===== config.mk =====
export PLATFORM = ihp-sg13g2
export DESIGN_NAME = dmem_arbiter_flat
export DESIGN_NICKNAME = d
export VERILOG_FILES = /design/src/rtl/dmem_arb_pkg.sv /design/src/rtl/dmem_arbiter_if.sv /design/src/rtl/dmem_rr_sel.sv /design/src/rtl/dmem_arbiter.sv /design/src/flat_wrapper.sv
export SDC_FILE = /design/constraint.sdc
export NUM_CORES = 1
export LEC_CHECK = 0
export BUFFER_PORTS_ARGS = -buffer_cell sg13g2_buf_1
export CAP_MARGIN = 20
export CORE_ASPECT_RATIO = 1.2
export CORE_MARGIN = 22
export CORE_UTILIZATION = 45
export DETAILED_ROUTE_END_ITERATION = 16
export PLACE_DENSITY = 0.78
export SKIP_LAST_GASP = 1
export SLEW_MARGIN = 25
export SYNTH_ARGS = -nofsm -noshare
export SYNTH_HDL_FRONTEND = slang
export SYNTH_SLANG_ARGS = --single-unit
export TNS_END_PERCENT = 50

===== constraint.sdc =====
create_clock -name clk -period 1 [get_ports clk]
set_input_delay 0.15 -clock clk [delete_from_list [all_inputs] [get_ports clk]]
set_output_delay 0.15 -clock clk [all_outputs]
set_load 0.01 [all_outputs]

===== src/rtl/dmem_arb_pkg.sv =====
// Shared types for the DataMemory arbiter: FSM state encoding, default widths,
// and the latched request record.
package dmem_arb_pkg;

  localparam int ADDR_W_DEF = 8;
  localparam int DATA_W_DEF = 8;
  // Wide enough for RD_LAT up to 7.
  localparam int CNT_W      = 3;

  typedef enum logic [1:0] {
    IDLE   = 2'd0,
    ACCESS = 2'd1,
    WAIT   = 2'd2
  } state_e;

  typedef struct packed {
    logic                  we;
    logic [ADDR_W_DEF-1:0] adr;
    logic [DATA_W_DEF-1:0] wdata;
  } req_t;

endpackage


===== src/rtl/dmem_arbiter_if.sv =====
// Bundle of both requester ports plus the DataMemory bus. The slave modport is
// the arbiter's view; the master modport is the requesters-plus-memory side.
interface dmem_arbiter_if
  import dmem_arb_pkg::*;
#(
  parameter int ADDR_W = ADDR_W_DEF,
  parameter int DATA_W = DATA_W_DEF
);
  logic              req0, we0, gnt0, rvalid0;
  logic [ADDR_W-1:0] adr0;
  logic [DATA_W-1:0] wdata0, rdata0;

  logic              req1, we1, gnt1, rvalid1;
  logic [ADDR_W-1:0] adr1;
  logic [DATA_W-1:0] wdata1, rdata1;

  logic [ADDR_W-1:0] adr;
  logic [DATA_W-1:0] datain, dataout;
  logic              w, r;

  modport slave (
    input  req0, we0, adr0, wdata0, req1, we1, adr1, wdata1, dataout,
    output gnt0, rvalid0, rdata0, gnt1, rvalid1, rdata1, adr, datain, w, r
  );

  modport master (
    output req0, we0, adr0, wdata0, req1, we1, adr1, wdata1, dataout,
    input  gnt0, rvalid0, rdata0, gnt1, rvalid1, rdata1, adr, datain, w, r
  );
endinterface


===== src/rtl/dmem_rr_sel.sv =====
// Two-way request picker producing a one-hot grant. Defining
// DMEM_ARB_FIXED_PRIO_EN ignores the pointer and always favours port 0.
module dmem_rr_sel (
  input  logic       req0_i,
  input  logic       req1_i,
  input  logic       rr_ptr_i,
  output logic [1:0] gnt_o
);

`ifdef DMEM_ARB_FIXED_PRIO_EN
  logic unused_rr_ptr;
  assign unused_rr_ptr = rr_ptr_i;
  assign gnt_o[0]      = req0_i;
  assign gnt_o[1]      = req1_i & ~req0_i;
`else
  // rr_ptr_i names the port that wins a tie.
  assign gnt_o[0] = req0_i & (~req1_i | ~rr_ptr_i);
  assign gnt_o[1] = req1_i & (~req0_i |  rr_ptr_i);
`endif

endmodule


===== src/rtl/dmem_arbiter.sv =====
// Two-port arbiter/sequencer for a single-port DataMemory with RD_LAT read latency.
// Round-robin by default; define DMEM_ARB_FIXED_PRIO_EN for fixed port-0 priority.
module dmem_arbiter
  import dmem_arb_pkg::*;
#(
  parameter int ADDR_W = ADDR_W_DEF,
  parameter int DATA_W = DATA_W_DEF,
  parameter int RD_LAT = 1
) (
  input logic           clk,
  input logic           rst_n,
  dmem_arbiter_if.slave bus
);

  state_e            state_q, state_d;
  req_t              req_q, req_d;
  logic              rr_q, rr_d;
  logic              owner_q, owner_d;
  logic [CNT_W-1:0]  cnt_q, cnt_d;
  logic              rvalid0_q, rvalid0_d, rvalid1_q, rvalid1_d;
  logic [DATA_W-1:0] rdata0_q, rdata1_q;
  logic [1:0]        pick;
  logic              sample;

  dmem_rr_sel u_sel (
    .req0_i  (bus.req0),
    .req1_i  (bus.req1),
    .rr_ptr_i(rr_q),
    .gnt_o   (pick)
  );

  // NOTE: every signal written here gets a default first, so no path can infer a latch.
  always_comb begin
    state_d   = state_q;
    req_d     = req_q;
    rr_d      = rr_q;
    owner_d   = owner_q;
    cnt_d     = cnt_q;
    rvalid0_d = 1'b0;
    rvalid1_d = 1'b0;
    sample    = 1'b0;
    case (state_q)
      IDLE: begin
        if (pick != 2'b00) begin
          owner_d = pick[1];
          rr_d    = ~pick[1];
          req_d   = pick[1] ? '{we: bus.we1, adr: bus.adr1, wdata: bus.wdata1}
                            : '{we: bus.we0, adr: bus.adr0, wdata: bus.wdata0};
          state_d = ACCESS;
        end
      end
      ACCESS: begin
        if (req_q.we) begin
          state_d = IDLE;
        end else begin
          state_d = WAIT;
          cnt_d   = CNT_W'(RD_LAT);
        end
      end
      WAIT: begin
        cnt_d = cnt_q - CNT_W'(1);
        // Last latency cycle: dataout is valid now, pulse rvalid in the following IDLE.
        if (cnt_q == CNT_W'(1)) begin
          sample    = 1'b1;
          state_d   = IDLE;
          rvalid0_d = ~owner_q;
          rvalid1_d = owner_q;
        end
      end
      default: state_d = IDLE;
    endcase
  end

  // NOTE: non-blocking assignments so every register updates from pre-edge values.
  always_ff @(posedge clk) begin
    if (!rst_n) begin
      state_q   <= IDLE;
      req_q     <= '0;
      rr_q      <= 1'b0;
      owner_q   <= 1'b0;
      cnt_q     <= '0;
      rvalid0_q <= 1'b0;
      rvalid1_q <= 1'b0;
      rdata0_q  <= '0;
      rdata1_q  <= '0;
    end else begin
      state_q   <= state_d;
      req_q     <= req_d;
      rr_q      <= rr_d;
      owner_q   <= owner_d;
      cnt_q     <= cnt_d;
      rvalid0_q <= rvalid0_d;
      rvalid1_q <= rvalid1_d;
      if (sample && !owner_q) rdata0_q <= bus.dataout;
      if (sample &&  owner_q) rdata1_q <= bus.dataout;
    end
  end

  assign bus.gnt0    = (state_q == IDLE) & pick[0];
  assign bus.gnt1    = (state_q == IDLE) & pick[1];
  assign bus.adr     = req_q.adr;
  assign bus.datain  = req_q.wdata;
  assign bus.w       = (state_q == ACCESS) &  req_q.we;
  assign bus.r       = (state_q == ACCESS) & ~req_q.we;
  assign bus.rvalid0 = rvalid0_q;
  assign bus.rvalid1 = rvalid1_q;
  assign bus.rdata0  = rdata0_q;
  assign bus.rdata1  = rdata1_q;

endmodule


===== src/flat_wrapper.sv =====
// flat-port wrapper written by rule: the top's interface ports become plain ports
module dmem_arbiter_flat import dmem_arb_pkg::*;
#(
  parameter int ADDR_W = ADDR_W_DEF,
  parameter int DATA_W = DATA_W_DEF,
  parameter int RD_LAT = 1
)
  (clk, rst_n, bus_req0, bus_we0, bus_adr0, bus_wdata0, bus_req1, bus_we1, bus_adr1, bus_wdata1, bus_dataout, bus_gnt0, bus_rvalid0, bus_rdata0, bus_gnt1, bus_rvalid1, bus_rdata1, bus_adr, bus_datain, bus_w, bus_r);
  dmem_arbiter_if #(.ADDR_W(ADDR_W), .DATA_W(DATA_W)) bus_i ();
  input logic clk;
  input logic rst_n;
  input wire logic [$bits(bus_i.req0)-1:0] bus_req0;
  input wire logic [$bits(bus_i.we0)-1:0] bus_we0;
  input wire logic [$bits(bus_i.adr0)-1:0] bus_adr0;
  input wire logic [$bits(bus_i.wdata0)-1:0] bus_wdata0;
  input wire logic [$bits(bus_i.req1)-1:0] bus_req1;
  input wire logic [$bits(bus_i.we1)-1:0] bus_we1;
  input wire logic [$bits(bus_i.adr1)-1:0] bus_adr1;
  input wire logic [$bits(bus_i.wdata1)-1:0] bus_wdata1;
  input wire logic [$bits(bus_i.dataout)-1:0] bus_dataout;
  output wire logic [$bits(bus_i.gnt0)-1:0] bus_gnt0;
  output wire logic [$bits(bus_i.rvalid0)-1:0] bus_rvalid0;
  output wire logic [$bits(bus_i.rdata0)-1:0] bus_rdata0;
  output wire logic [$bits(bus_i.gnt1)-1:0] bus_gnt1;
  output wire logic [$bits(bus_i.rvalid1)-1:0] bus_rvalid1;
  output wire logic [$bits(bus_i.rdata1)-1:0] bus_rdata1;
  output wire logic [$bits(bus_i.adr)-1:0] bus_adr;
  output wire logic [$bits(bus_i.datain)-1:0] bus_datain;
  output wire logic [$bits(bus_i.w)-1:0] bus_w;
  output wire logic [$bits(bus_i.r)-1:0] bus_r;
  assign bus_i.req0 = bus_req0;
  assign bus_i.we0 = bus_we0;
  assign bus_i.adr0 = bus_adr0;
  assign bus_i.wdata0 = bus_wdata0;
  assign bus_i.req1 = bus_req1;
  assign bus_i.we1 = bus_we1;
  assign bus_i.adr1 = bus_adr1;
  assign bus_i.wdata1 = bus_wdata1;
  assign bus_i.dataout = bus_dataout;
  assign bus_gnt0 = bus_i.gnt0;
  assign bus_rvalid0 = bus_i.rvalid0;
  assign bus_rdata0 = bus_i.rdata0;
  assign bus_gnt1 = bus_i.gnt1;
  assign bus_rvalid1 = bus_i.rvalid1;
  assign bus_rdata1 = bus_i.rdata1;
  assign bus_adr = bus_i.adr;
  assign bus_datain = bus_i.datain;
  assign bus_w = bus_i.w;
  assign bus_r = bus_i.r;
  dmem_arbiter #(.ADDR_W(ADDR_W), .DATA_W(DATA_W), .RD_LAT(RD_LAT)) u_core (.clk(clk), .rst_n(rst_n), .bus(bus_i));
endmodule

## After elaboration in Yosys (flattened, before gate mapping)

Cells that the tools add are included.

| storage, ports and cells | value |
|---|---|
| register bits after elaboration | 42 |
| input bits | 46 |
| output and inout port bits | 38 |
| logic and storage cells | 51 |

| cells by class | value |
|---|---|
| add/sub/neg operators | 1 |
| equality and inequality tests | 6 |
| multiplexer cells | 9 |
| bitwise operators | 14 |
| reductions and logical operators | 10 |

Operators by type and width:

| kind | count |
|---|---|
| 2-to-1 mux 17 bit | 1 |
| AND 1 bit | 6 |
| 2-to-1 mux 2 bit | 3 |
| NOT 1 bit | 6 |
| one-hot mux 2 bit (3 select lines) | 1 |
| one-hot mux 3 bit (2 select lines) | 1 |
| AND reduction 2 bit | 3 |
| != test 2 x 1 -> 1 bit (second input constant) | 2 |
| nonzero test 2 bit | 2 |
| == test 3 x 1 -> 1 bit (second input constant) | 1 |
| 2-to-1 mux 3 bit | 1 |
| AND reduction 3 bit | 1 |
| subtractor 3 x 1 -> 3 bit (second input constant) | 1 |
| == test 2 x 1 -> 1 bit (second input constant) | 1 |
| == test 2 bit (second input constant) | 1 |
| logical AND 1 bit | 2 |
| logical NOT 2 bit | 1 |
| 2-to-1 mux 1 bit | 2 |
| != test 2 bit (second input constant) | 1 |
| bitwise OR 1 bit | 2 |
| logical NOT 1 bit | 1 |

## Longest topological paths before layout

Gate-level depths: netlist (run 1).

| depth | value |
|---|---|
| depth after elaboration | 6 |
| gate-level depth with buffers | 6 |
| gate-level depth less buffers | 4 |

## Cells and area by module

From an unflattened synthesis (run 1), not the netlist that was laid out.

| unflattened totals | value |
|---|---|
| cell total of the unflattened synthesis | 230 |
| area total of the unflattened synthesis | 4,020.7 sq um |

By module, submodules not included:

| module | instances | cells each | area an instance (sq um) | seq. area each (sq um) |
|---|---|---|---|---|
| dmem_arbiter | 1 | 226 | 3,988.1 | 2,057.5 |
| dmem_rr_sel | 1 | 4 | 32.7 | 0.0 |

## Worst setup path before layout (run 1)

Ideal clock, no wire load.

| timing | value |
|---|---|
| path type | register to register |
| start | reg u_core.state_q[0] |
| end | reg u_core.rdata1_q[7] (netlist: u_core.bus.rdata1[7]) |
| arrival | 0.855 ns |
| data required time | 0.874 ns |
| setup slack | 0.019 ns |
| cell stages (with the launch flop) | 6 |
| path buffers | 1 |
| period minus slack after synthesis | 0.981 ns |
| cell sequence | dfrbpq_1 -> nand2b_2 -> nor4_2 -> buf_8 -> nand2b_1 -> a21oi_2 |

| between the ends | value |
|---|---|
| word-level cells in the longest chain between the ends | 3 |

RTL lines:

| element | line | RTL |
|---|---|---|
| from (decl) | dmem_arbiter.sv:15 | `state_e state_q, state_d;` |
| from (signal assigned) | dmem_arbiter.sv:87 | `state_q <= state_d;` |
| == test 2 bit | dmem_arbiter.sv:42 | `case (state_q)` |
| 2-to-1 mux 1 bit | dmem_arbiter.sv:42 |  |
| logical AND 1 bit | dmem_arbiter.sv:95 | `if (sample && owner_q) rdata1_q <= bus.dataout;` |
| to (signal assigned) | dmem_arbiter.sv:95 |  |
| to (decl) | dmem_arbiter.sv:21 | `logic [DATA_W-1:0] rdata0_q, rdata1_q;` |

No other way between the ends.
A chain may end at the register's enable or synchronous reset.

## Worst setup path in the final report (run 1)

| timing | value |
|---|---|
| start | reg u_core.state_q[0] |
| end | out bus_gnt0 |

| between the ends | value |
|---|---|
| word-level cells in the longest chain between the ends | 2 |

RTL lines:

| element | line | RTL |
|---|---|---|
| logical NOT 2 bit | dmem_arbiter.sv:99 | `assign bus.gnt0 = (state_q == IDLE) & pick[0];` |
| AND 1 bit | dmem_arbiter.sv:99 |  |
| to (decl) | flat_wrapper.sv:21 | `output wire logic [$bits(bus_i.gnt0)-1:0] bus_gnt0;` |

No other way between the ends.

==> results of run 1 <==
## registers in the layout, indices dropped and copies added, names as in the netlist
name	count
u_core.bus.adr	8
u_core.bus.datain	8
u_core.bus.rdata0	8
u_core.bus.rdata1	8
u_core.cnt_q	3
u_core.state_q	2
u_core.bus.rvalid0	1
u_core.bus.rvalid1	1
u_core.owner_q	1
u_core.req_q	1
u_core.rr_q	1
## layer usage
| metal | vias to the layer above | global-route usage [%] | share of wire [%] |
|---|---|---|---|
| Metal1 | 1010 | - | - |
| Metal2 | 791 | 17.9 | 57 |
| Metal3 | 48 | 9.15 | 40 |
| Metal4 | 0 | 0 | 2.8 |
| Metal5 | - | 0 | 0 |
## cell usage after synthesis (all sizes together)
| cell type | instances |
|---|---|
| and2 | 4 |
| xor2 | 1 |
| nor4 | 1 |
| nor2 | 7 |
| nand2b | 12 |
| a21oi | 29 |
| a21o | 1 |
| a22oi | 16 |
| nand3 | 8 |
| tiehi | 1 |
| buf | 29 |
| dfrbpq | 42 |
| nand2 | 33 |
| and3 | 1 |
| nor3 | 3 |
| xnor2 | 1 |
| inv | 5 |
| a221oi | 1 |
| or2 | 1 |
| o21ai | 14 |
| or4 | 1 |
| nor2b | 2 |
## metrics by stage
step / worst slack [ns] / area, um^2 / power [uW] / hold WS (ns)
after detailed placement: -0.00195 / 4540 / 2900 / 0.278
final: -0.0214 / 4900 / 3680 / 0.0873
after CTS: -0.0291 / 4800 / 3670 / 0.0811
after floorplan: 0.0188 / 3900 / 2730 / 0.255
after global routing: -0.0783 / 4900 / 3820 / 0.0781
after global placement: 0.0241 / 4540 / 2890 / 0.275
## area by class of cell
type / instances / area (um^2)
Inverter: 5 / 29.0
Clock buffer: 9 / 131
Multi-Input combinational cell: 136 / 1270
Clock inverter: 6 / 32.7
Sequential cell: 42 / 2060
Fill cell: 403 / 2770
Tie cell: 42 / 305
Timing Repair Buffer: 128 / 1060
## power groups by stage
| stage | combinational (uW) | sequential, uW | clock, uW |
|---|---|---|---|
| floorplan | 262 | 2470 | 0 |
| global placement | 418 | 2470 | 0 |
| detailed placement | 428 | 2470 | 0 |
| CTS | 464 | 2440 | 765 |
| global route | 552 | 2450 | 825 |
| finish | 501 | 2440 | 734 |
## repair_timing
item                                    4_1_cts  5_1_grt
hold buffers                                  0        0
gates resized for setup                      13       11
endpoints found under the setup margin       10       34
setup buffers                                 6        8
pin swaps                                     3        2
## logic make-up (layout without fill, tap and decap cells)
family | after synthesis | after routing
DFF | 42 | 42
buffers and inverters | 34 | 148
other | 1 | 42
xor gates and xnor gates | 2 | 2
and+or+nand+nor | 73 | 73
AOI/OAI and AO/OA | 61 | 61
## worst max path at each step
stage	cells past startpoint	start	to
global route	4	u_core.state_q[0]	bus_gnt0
floorplan	5	u_core.state_q[0]	u_core.bus.rdata1[7]
CTS	4	u_core.state_q[0]	bus_gnt0
global placement	5	u_core.state_q[0]	u_core.bus.adr[7]
detailed placement	6	u_core.state_q[1]	u_core.bus.rdata1[7]
finish	4	u_core.state_q[0]	bus_gnt0
## critical path, stage by stage, from the launching register on
cell and delay (ns):
dfrbpq_2 0.20, or2_2 0.14, nor3_2 0.12, buf_2 0.12, buf_8 0.07
==> results.toml, run 1 <==
[detailed_routing]
vias = 1849
route.detailed.drc = 0
metal2_length_um = 4660
drtIter0Drc = 55
wl_metal3_um = 3290
routed_wirelength_um = 8180
route.metal4.wl_um = 229
drtPass1Iterations = 4
wl_per_cell_um = 22.2
ant_nets = 0
post_drt_via_cell_ratio = 5.02

[flow_run]
drv_cap = 0

[pwr]
peakVddDrop_v = 0.00624
p_comb_share_pct = 13.6
p_clk_share_pct = 20.0
seq_power_share_pct = 66.4
power_switching_uw = 688
p_leak_uw = 0.197
switching_share_pct = 18.7
p_int_uw = 2990
powerDensity_mw_per_mm2 = 751

[yosys]
synth.top_cell.area_share_pct = 57.2
yosys.area_share.simple_pct = 17.4
synth_comb_area_leader = "simple AND/OR/NAND/NOR gates"
synth_area_mm2 = 0.00360
yosys-top-cells-area = "dfrbpq_1, a21oi_1, nand2_1, a22oi_1, buf_1"
seq_area_frac_synth_pct = 57.2
yosys_warnings = 1
synth_compound_area_share_pct = 16.7
synth_xor_area_share_pct = 0.807
post-synth-top-area-cell = "dfrbpq_1"
syn_area_per_cell_um2 = 16.9
synthMuxAreaShare_pct = 0
syn_inst = 213
ys_seq_elements = 42
ys_types = 27

[sta]
finalSetupViolCount = 4
rsz0062_at_grt = "true"
fin_ws_ns = -0.0214
fmax_ghz = 0.979
min_period_over_period_pct = 102
setup-tns-final_ns = -0.0272
hold_violations = 0
fanout_violations = 0
worst_pin_slew_ns = 0.174
drv_slew = 0
clock_skew_ns = 0.00584
slew_headroom_pct = 93.0
period_needed_ns = 1.02

[cts]
htreeDepth = 3
clock-root-buffer = "buf_4"
cts_buffers = 9
cts_tree = "built"
clock_sinks = 42
path_clk_slew_ns = 0.05
clockBufferDepth = 2
clk_latency_ns = 0.22

[outcome]
violations = "negative setup slack"
status = "finished, violations left"

[placement]
portBuffers = 83
routabilityCongestion = 0.560
post-dp-hpwl_um = 6650
placed_cells = 340

[worst_hold_path]
worstHoldStart = "bus_wdata0[3]"
min_path_cells = 3
min_to = "u_core.bus.datain[3]"
hold_class = "in2reg"

[finish]
final_cell_mix = "buf_1, tiehi, dfrbpq_1"
final_common_cell = "buf_1"
stdcell_count = 368
post-route-util_pct = 63.9
area_delta_synth_final_pct = 36.0
nets = 410
diodes = 0
layout-drive-gt1-share_pct = 11.1

[worst_setup_path]
ff2ff_path_depth = 7
reg2reg_slack_ns = 0
r2r-start = "u_core.state_q[0]"
end_kind = "output port"
criticalPathCategory = "reg2out"
required_ns = 0.85
start_kind = "flip-flop"
critPathArrivalTime_ns = 0.87
path_max_fanout = 4
r2r_end = "u_core.bus.adr[7]"

[floorplanning]
die_w_um = 126
fp-row-count = 25
die_h_um = 142
tap_cells = 0
start_util_pct = 47.0
die_area_mm2 = 0.0178
num_io_pins = 84
core_mm2 = 0.00767

[grt]
grt.total_usage_pct = 6.47
overflow = 0
grt_max_degree = 9
grt_pass1_vias = 1892
antenna_found_initial = 0
grt_pass1_wl_um = 12400
(Power assumes the default switching activity.)
==> run 2: changes to the inputs <==
Settings changed: ABC_AREA set to 0, CORE_UTILIZATION 45 to 40, PLACE_DENSITY 0.78 to 0.7.
==> results.toml, run 2 (synthesized netlist as in run 1, its figures left out) <==
[worst_setup_path]
crit_path_cell_trace = "or2_2 -> nor3_2 -> buf_2 -> buf_8"
ff2ff_path_depth = 6
criticalPathCategory = "reg2out"
critPathArrivalTime_ns = 0.86
reg2reg_slack_ns = 0.03
r2r_end = "u_core.bus.adr[2]"
cp_num_buf_inv = 2
cp_top_family = "simple AND/OR/NAND/NOR gates"
cp_slowest_cell = "dfrbpq_2"
critPathMaxStageDelay_ns = 0.20
required_ns = 0.85
r2r-start = "u_core.state_q[1]"
end_kind = "output port"
path_max_fanout = 4
start_kind = "flip-flop"

[sta]
worst_pin_slew_ns = 0.161
fmax_ghz = 0.988
period_needed_ns = 1.01
min_period_over_period_pct = 101
rsz0062_at_grt = "true"
fanout_violations = 0
slew_headroom_pct = 93.6
clock_skew_ns = 0.00505
drv_slew = 0
finalSetupViolCount = 1
fin_ws_ns = -0.0121
hold_violations = 0
setup-tns-final_ns = -0.0121

[detailed_routing]
vias = 1818
post_drt_via_cell_ratio = 4.99
route.detailed.drc = 0
routed_wirelength_um = 8340
drtPass1Iterations = 4
drtIter0Drc = 78
wl_per_cell_um = 22.9
ant_nets = 0

[placement]
post-dp-hpwl_um = 6770
place_area_mm2 = 0.00451
routabilityCongestion = 0.545
portBuffers = 83

[finish]
final_cell_mix = "buf_1, tiehi, dfrbpq_1"
nets = 406
seqCellArea_mm2 = 0.00206
final_common_cell = "buf_1"
fillCellCount = 532
area_delta_synth_final_pct = 33.9
diodes = 0
multi_input_area_mm2 = 0.00126
layout-drive-gt1-share_pct = 9.62
postLayoutCellArea_mm2 = 0.00482

[outcome]
status = "finished, violations left"
violations = "negative setup slack"

[grt]
overflow = 0
grt.total_usage_pct = 6.00
antenna_found_initial = 0
grt_max_degree = 9
grt_pass1_wl_um = 12400
grt_pass1_vias = 1849

[worst_hold_path]
min_path_cells = 3
hold_class = "in2reg"
worstHoldStart = "bus_adr0[0]"
min_to = "u_core.bus.adr[0]"

[cts]
clockBufferDepth = 2
path_clk_slew_ns = 0.05
clock_sinks = 42
clock-root-buffer = "buf_4"
cts_tree = "built"
cts_buffers = 9
htreeDepth = 3
clk_latency_ns = 0.23

[floorplanning]
die_w_um = 131
fp-row-count = 27
tap_cells = 0
die_h_um = 148
core_mm2 = 0.00882
start_util_pct = 40.8
num_io_pins = 84
die_area_mm2 = 0.0193

[flow_run]
drv_cap = 0

[pwr]
powerDensity_mw_per_mm2 = 759
p_leak_uw = 0.263
peakVddDrop_v = 0.00527
## run 2: worst max path at each step
stage,from,end,slack [ns],depth (start not counted)
2_1_floorplan,u_core.state_q[0],u_core.bus.rdata1[7],0.02,5
3_3_place_gp,u_core.state_q[0],u_core.bus.rdata0[3],0.05,5
3_5_place_dp,u_core.state_q[0],u_core.bus.rdata1[3],0.04,5
4_1_cts,u_core.state_q[1],bus_gnt0,-0.02,4
5_1_grt,u_core.state_q[1],bus_gnt0,-0.07,4
6_report,u_core.state_q[1],bus_gnt0,-0.01,4
## run 2: final cells by class
cell class,instances,area share [%]
tie,42,6.32
timing repair buffer,124,20.7
clock inverter,6,0.677
inverter,5,0.565
sequential,42,42.8
clock buffer,9,2.71
multi-input combinational,136,26.2
## run 2: what timing repair did
item	4_1_cts	5_1_grt
endpoints found under the hold margin	0	0
gates cloned	0	0
pin swaps	3	2
gates resized for setup	12	6
setup buffers	7	3
setup endpoints to repair	3	29
hold buffers	0	0
## run 2: per-stage QoR
step,worst slack (ns),power (uW),cells,hold slack [ns],util (%)
after floorplan,0.0188,2730,254,0.255,-
after global placement,0.0494,2880,339,0.275,51.2
after detailed placement,0.0385,2890,339,0.283,51.2
after CTS,-0.0232,3670,361,0.0740,54.1
after global routing,-0.0681,3800,364,0.0719,54.7
final,-0.0121,3660,364,0.0858,54.7
## run 2: worst register-to-register path, delay by kind of cell (launching register included)
family          cells  stage delay (ns)
simple gates        3             0.29
buf+inv             2             0.27
flops               1             0.20
compound gates      1             0.08
## run 2: power breakdown
group / total, uW / internal, uW / switching, uW
Sequential: 2440 / 2410 / 37.3
Combinational: 473 / 217 / 256
Clock: 742 / 349 / 393
Total: 3660 / 2970 / 686
## run 2: routing by layer
layer	track usage, %	wire [um]
Metal4	0	61
Metal3	8.56	3510
Metal5	0	0
Metal2	16.5	4770
